<file path="src/rtl/dmem_pkg.sv">
// Shared constants for the data-memory arbiter: port IDs, read-owner state encoding, default widths.
package dmem_pkg;

    localparam int DEF_ADDR_W     = 10;
    localparam int DEF_DATA_W     = 32;
    localparam int DEF_STARVE_MAX = 4;

    localparam logic PORT_CPU = 1'b0;
    localparam logic PORT_DBG = 1'b1;

    // State records which port owns the read currently returning from RAM.
    localparam logic [1:0] ST_IDLE   = 2'd0;
    localparam logic [1:0] ST_CPU_RD = 2'd1;
    localparam logic [1:0] ST_DBG_RD = 2'd2;

endpackage

</file>
<file path="src/rtl/dmem_starve_ctr.sv">
// Counts consecutive cycles the debug port waits unserved; flags a forced grant at STARVE_MAX.
module dmem_starve_ctr
    import dmem_pkg::*;
#(
    parameter int STARVE_MAX = DEF_STARVE_MAX
) (
    input  logic clk,
    input  logic rst,
    input  logic inc,
    input  logic clr,
    output logic force_dbg
);

    localparam logic [3:0] MAX = 4'(STARVE_MAX);

    logic [3:0] cnt;

    always_ff @(posedge clk or posedge rst) begin
        if (rst) begin
            cnt <= 4'd0;
        end else if (clr) begin
            cnt <= 4'd0;
        end else if (inc && (cnt != MAX)) begin
            cnt <= cnt + 4'd1;
        end
    end

    assign force_dbg = (cnt == MAX);

endmodule

</file>
<file path="src/rtl/dmem_arbiter.sv">
// Two-port arbiter (CPU priority, DBG starvation guard, DBG halt-lock) in front of a single-port sync RAM.
// Grants are combinational; read data and rvalid appear the cycle after the read grant.
module dmem_arbiter
    import dmem_pkg::*;
#(
    parameter int ADDR_W     = DEF_ADDR_W,
    parameter int DATA_W     = DEF_DATA_W,
    parameter int STARVE_MAX = DEF_STARVE_MAX
) (
    input  logic              clk,
    input  logic              rst,

    input  logic              cpu_req,
    input  logic              cpu_we,
    input  logic [ADDR_W-1:0] cpu_addr,
    input  logic [DATA_W-1:0] cpu_wdata,
    output logic              cpu_gnt,
    output logic              cpu_ready,
    output logic              cpu_rvalid,
    output logic [DATA_W-1:0] cpu_rdata,

    input  logic              dbg_req,
    input  logic              dbg_we,
    input  logic [ADDR_W-1:0] dbg_addr,
    input  logic [DATA_W-1:0] dbg_wdata,
    input  logic              dbg_lock,
    output logic              dbg_gnt,
    output logic              dbg_rvalid,
    output logic [DATA_W-1:0] dbg_rdata,

    output logic [ADDR_W-1:0] mem_addr,
    output logic              mem_we,
    output logic [DATA_W-1:0] mem_din,
    input  logic [DATA_W-1:0] mem_dout
);

    logic              force_dbg;
    logic              sel;
    logic              any_gnt;
    logic [1:0]        state;
    logic [1:0]        state_nxt;
    logic [ADDR_W-1:0] addr_q;
    logic [DATA_W-1:0] din_q;
    logic [DATA_W-1:0] cpu_rdata_q;
    logic [DATA_W-1:0] dbg_rdata_q;

    dmem_starve_ctr #(
        .STARVE_MAX (STARVE_MAX)
    ) u_starve (
        .clk       (clk),
        .rst       (rst),
        .inc       (dbg_req & ~dbg_gnt & ~dbg_lock),
        .clr       (dbg_gnt | ~dbg_req),
        .force_dbg (force_dbg)
    );

    // Grants are masked by rst so nothing reaches the RAM while reset is held.
    always_comb begin
        cpu_gnt = 1'b0;
        dbg_gnt = 1'b0;
        if (!rst) begin
            if (dbg_lock) begin
                dbg_gnt = dbg_req;
            end else if (force_dbg && dbg_req) begin
                dbg_gnt = 1'b1;
            end else if (cpu_req) begin
                cpu_gnt = 1'b1;
            end else if (dbg_req) begin
                dbg_gnt = 1'b1;
            end
        end
    end

    assign any_gnt   = cpu_gnt | dbg_gnt;
    assign sel       = dbg_gnt ? PORT_DBG : PORT_CPU;
    assign cpu_ready = ~rst & (~cpu_req | cpu_gnt);

    always_comb begin
        mem_we   = 1'b0;
        mem_addr = addr_q;
        mem_din  = din_q;
        if (any_gnt) begin
            mem_we   = (sel == PORT_DBG) ? dbg_we    : cpu_we;
            mem_addr = (sel == PORT_DBG) ? dbg_addr  : cpu_addr;
            mem_din  = (sel == PORT_DBG) ? dbg_wdata : cpu_wdata;
        end
    end

    always_comb begin
        state_nxt = ST_IDLE;
        if (cpu_gnt && !cpu_we) begin
            state_nxt = ST_CPU_RD;
        end else if (dbg_gnt && !dbg_we) begin
            state_nxt = ST_DBG_RD;
        end
    end

    always_ff @(posedge clk or posedge rst) begin
        if (rst) begin
            state       <= ST_IDLE;
            addr_q      <= '0;
            din_q       <= '0;
            cpu_rdata_q <= '0;
            dbg_rdata_q <= '0;
        end else begin
            state  <= state_nxt;
            addr_q <= mem_addr;
            din_q  <= mem_din;
            if (cpu_rvalid) begin
                cpu_rdata_q <= mem_dout;
            end
            if (dbg_rvalid) begin
                dbg_rdata_q <= mem_dout;
            end
        end
    end

    // RAM output register already provides the flop; the owner sees douta directly
    // in the return cycle and a captured copy afterwards.
    assign cpu_rvalid = (state == ST_CPU_RD);
    assign dbg_rvalid = (state == ST_DBG_RD);
    assign cpu_rdata  = cpu_rvalid ? mem_dout : cpu_rdata_q;
    assign dbg_rdata  = dbg_rvalid ? mem_dout : dbg_rdata_q;

endmodule
</file>
<file path="config.mk">
export PLATFORM = ihp-sg13g2
export DESIGN_NAME = dmem_arbiter
export DESIGN_NICKNAME = d
export VERILOG_FILES = /design/src/rtl/dmem_pkg.sv /design/src/rtl/dmem_starve_ctr.sv /design/src/rtl/dmem_arbiter.sv
export SDC_FILE = /design/constraint.sdc
export NUM_CORES = 1
export LEC_CHECK = 0
export ABC_AREA = 1
export BUFFER_PORTS_ARGS = -buffer_cell sg13g2_buf_2
export CAP_MARGIN = 30
export CORE_UTILIZATION = 40
export CTS_BUF_LIST = sg13g2_buf_16
export DETAILED_ROUTE_END_ITERATION = 16
export PLACE_DENSITY = 0.69
export SLEW_MARGIN = 20
export SYNTH_ARGS = -nofsm -noshare
export SYNTH_HDL_FRONTEND = slang
export SYNTH_HIERARCHICAL = 1
export SYNTH_SLANG_ARGS = --single-unit
</file>
<file path="constraint.sdc">
create_clock -name clk -period 7.84 [get_ports clk]
set_clock_uncertainty 0.1 [all_clocks]
set_input_delay 1.176 -clock clk [delete_from_list [all_inputs] [get_ports clk]]
set_output_delay 1.176 -clock clk [all_outputs]
set_load 0.03 [all_outputs]
</file>
# == Yosys cells after proc, flatten, opt, wreduce, memory -nomap -nowiden ==
# Index checks and enable logic that the tools add are counted.
# classes
n_mux,22
add_sub_neg,1
eq_ne,4
reduce_logical,7
bitwise_logic,11
# op_table
cell,n
32-bit two-way mux,4
10-bit two-way mux,2
1-bit two-way mux,12
4-bit two-way mux,2
1-bit NOT,5
"4-bit by 1-bit adder with 4-bit output, second input constant",1
"4-bit by 3-bit equality test with 1-bit output, second input constant",1
1-bit logical AND,4
2-bit two-way mux,2
"4-bit by 3-bit inequality test with 1-bit output, second input constant",1
1-bit AND,3
1-bit bitwise OR,3
"2-bit by 1-bit equality test with 1-bit output, second input constant",1
"2-bit equality test, second input constant",1
1-bit logical NOT,2
2-bit nonzero test,1
# word_totals
word_cells,51
ff_bits,112
inputBits,123
out_inout_bits,112

# == Longest topological paths before layout ==
# logic_depth
depth_word,11
mapped_depth,15
mapped_depth_nobuf,13

# == By module ==
# The synthesis kept the hierarchy.
# by_module_without_submodules
module,instances,seq_area_each_um2,cells_each,area_per_inst_um2
dmem_arbiter,1,5290.8,535,8859.7
dmem_starve_ctr,1,196.0,25,386.5

# == Least setup slack after synthesis ==
# No wires, ideal clock.
# synth_path
path_type,in2out
start,input rst
end,output mem_we
path_buffers,2
path_stages,7
arrival_ns,3.595
setup_slack_ns,2.969
required_ns,6.564
cell_sequence,inv_1 nand3_1 buf_2 buf_8 inv_1 nand2_1 o21ai_1
# synth_via
elab_cells_between_ends,6
classes_between,mux (5); bitwise (1)
# synth_lines
item,line,text
start: declaration,dmem_arbiter.sv:11,"input logic rst,"
1-bit two-way mux,dmem_arbiter.sv:61,if (!rst) begin
net cpu_gnt,dmem_arbiter.sv:17,"output logic cpu_gnt,"
1-bit bitwise OR,dmem_arbiter.sv:74,assign any_gnt = cpu_gnt | dbg_gnt;
1-bit two-way mux,dmem_arbiter.sv:82,if (any_gnt) begin
end: declaration,dmem_arbiter.sv:32,"output logic mem_we,"
# The timed path passes the listed nets, and every way through them passes these cells.

# == Final worst setup path ==
# layout_path
start,input cpu_req
end,output mem_din[9]
# layout_via
elab_chain_len,7
elab_cells_between_ends,12
classes_between,mux (11); bitwise (1)
# layout_rtl
item,line,text
start: declaration,dmem_arbiter.sv:13,"input logic cpu_req,"
1-bit two-way mux,dmem_arbiter.sv:66,end else if (cpu_req) begin
1-bit two-way mux,dmem_arbiter.sv:64,end else if (force_dbg && dbg_req) begin
1-bit two-way mux,dmem_arbiter.sv:62,if (dbg_lock) begin
1-bit two-way mux,dmem_arbiter.sv:61,
1-bit two-way mux,dmem_arbiter.sv:75,assign sel = dbg_gnt ? PORT_DBG : PORT_CPU;
32-bit two-way mux,dmem_arbiter.sv:85,mem_din = (sel == PORT_DBG) ? dbg_wdata : cpu_wdata;
32-bit two-way mux *,dmem_arbiter.sv:82,
end: declaration,dmem_arbiter.sv:33,"output logic [DATA_W-1:0] mem_din,"
# Every way passes the cells marked *; elsewhere a longest branch is shown, timed or not.

==> results.txt <==
Outcome - complete, but fails checks
Failing checks - fanout limit
Inserted Clock Buffers - 17
Post-CTS Setup Repair Bufs - 0
CTS Root Cell - buf_16
Final #Nets - 966
Clock transition at path regs - 0.03 ns
Mapped Nets - 683
Static leakage power - 720.9 nW
First-pass iteration count of the detailed router - 4
Row Count - 39
Filler Cell Count - 1254
DP Area - 0.01140 mm^2
Final min period - 3.985 ns
Yosys warns - 4
Wirelength per Cell - 25.55 um
Vias in the first global route - 4894
Crit path kind - in -> out
Hold Path Class - reg -> reg
Area overhead of the layout relative to synthesis - 31.61%
Finished Layout Cells - 841
CP Capture Type - primary output
Worst-Skew Late Latency - 0.21 ns
Diode count - 0
Worst-margin pin slew - 0.2743 ns
DR iter-0 viols - 203
Initial Utilization - 41.35%
Port Buffers - 234
Max-fanout violation count - 1
Hold path depth - 2
Stages on the worst setup path - 13
H-tree Lvls - 4
Post-Syn Instances - 560
RSZ-0062 raised after global routing - no
Die Y - 187.0 um
Clock buffer depth - 2
Total power - 0.001682 W
DRT Wirelength - 21490 um
Worst EP required - 6.56 ns
MaxCap Viol Count - 0
Post-CTS Resized - 0
Commonest cells after routing, fill and taps aside - 234 x buf_2, 112 x dfrbpq_1, 85 x nor2b_1, 82 x nand2_1, 81 x nor2_1
Pwr/cell area - 138.2 mW/mm^2
Seq/Total Area, Yosys - 59.34%
Sink Count - 112
Initial antenna violation count - 0
Critical-path top delay cell - nand3_1
First-pass GRT wire length - 32240 um
CTS tree - built
GRT Total Usage - 8.127%
R2r worst-path depth - 14
Vias - 4416
Final Util - 54.42%
Mapped Area - 0.009246 mm^2
Grt total ovfl - 0
Count of final hold-check violations - 0
Die width - 187.0 um
Delay-heaviest family, CP - buffers and inverters
ANT nets after route - 0
Yosys cell types - 18
Final setup TNS - 0 ns
Largest net degree at the start of global routing - 17
Share of layout cells above drive strength 1 - 30.68%
# IOs - 235
Die ar. - 0.03498 mm^2
CP dominant cell by count - buf_1
Drt drc - 0
DP Wirelength - 18030 um
Synthesis-stage register bit count - 112
Most common cell after layout, fill and taps aside - buf_2
Final GP Congestion - 0.6151
Relative slew margins - 89.06%
Avg Inst Size Synth - 16.51 um^2
Critical Path Max Stage Delay - 0.24 ns
Setup violators final - 0
CP max FO - 8
Top achievable clock speed - 0.2509 GHz
Critical Path Start Type - primary input
Core area - 0.02236 mm^2
Tap Cells - 0
Buffers & Inverters on Critical Path - 8
Via/cell ratio - 5.251
Fin. max-slew vios - 0
WP data arrival - 2.71 ns
Hold Buf Count CTS - 0
Final Cycle Share - 50.83%
Critical Path, Cell by Cell - buf_2 > inv_2 > nor2_2 > nand3_1 > buf_1 > buf_1 > buf_1 > buf_1 > buf_1 > nor2b_1 > nor2_1 > nand2_1 > buf_2
Peak VDD IR - 1.863 mV
Placed Instances - 824
Final instance area - 0.01217 mm^2
[cells in the mapped netlist, drive strengths merged]
cell    count  area share, %
dfrbpq    112             59
nor2b      87            8.6
nand2      84            6.7
nor2       82            6.5
inv        45            2.7
nand3      44            4.3
a21oi      35            3.4
o21ai      34            3.3
buf        33            4.6
nor3        2           0.20
nand2b      1           0.16
xnor2       1           0.16
[worst paths after layout]
path	start	endpoint	slack (ns)
hold reg to reg	cpu_rdata_q[27]	cpu_rdata_q[27]	0.19
setup / recovery	cpu_req	mem_din[9]	3.86
max in group asynchronous	rst	din_q[9]	5.35
min in group asynchronous	rst	u_starve/cnt[1]	1.17
hold / removal	cpu_rdata_q[27]	cpu_rdata_q[27]	0.19
setup reg to reg	u_starve/cnt[2]	din_q[1]	5.81
[where the power goes]
group | total, W | switching [W] | internal [W]
logic | 0.000311 | 0.000202 | 0.000109
registers | 0.000906 | 0.0000162 | 0.000890
clock network | 0.000464 | 0.000151 | 0.000313
[sequential cells by signal, summed over array words and instances, names as in the netlist]
name / flops
u_starve/cnt: 4
cpu_rdata_q: 32
state: 2
dbg_rdata_q: 32
addr_q: 10
din_q: 32
[kinds of logic after synthesis]
kind of cell	share of synthesized area, %
and+or+nand+nor	26.43
xor gates and xnor gates	0.1570
buffers and inverters	7.300
AOI/OAI and AO/OA	6.770
DFF	59.34
[per-layer routing]
metal / routed length, um / share of wire (%) / global-route usage [%] / vias up
Metal5: 0 / 0 / 0 / -
Metal4: 121 / 0.56 / 0 / 0
Metal3: 11070 / 52 / 15.02 / 35
Metal2: 10300 / 48 / 17.66 / 1977
Metal1: - / - / - / 2404
[final cells by class]
cell class	count	area, um^2	area share, %
timing repair buffer	297	2580	21.20
inverter	45	246.8	2.028
sequential	112	5487	45.09
clock buffer	17	771.1	6.337
multi-input combinational	370	3084	25.35
[tightest hold or removal path: stages, from the launching register on]
cell,delay (ns)
dfrbpq_1,0.16
nand2_1,0.04
o21ai_1,0.05
[stage by stage]
| step | setup slack [ns] | hold slack, ns |
|---|---|---|
| 2_1_floorplan | 2.969 | 0.1848 |
| 3_3_place_gp | 3.971 | 0.1854 |
| 3_5_place_dp | 3.868 | 0.1890 |
| 4_1_cts | 3.852 | 0.1973 |
| 5_1_grt | 3.695 | 0.2119 |
| 6_report | 3.855 | 0.1943 |
Note: power is estimated with default switching activity, not from simulation.
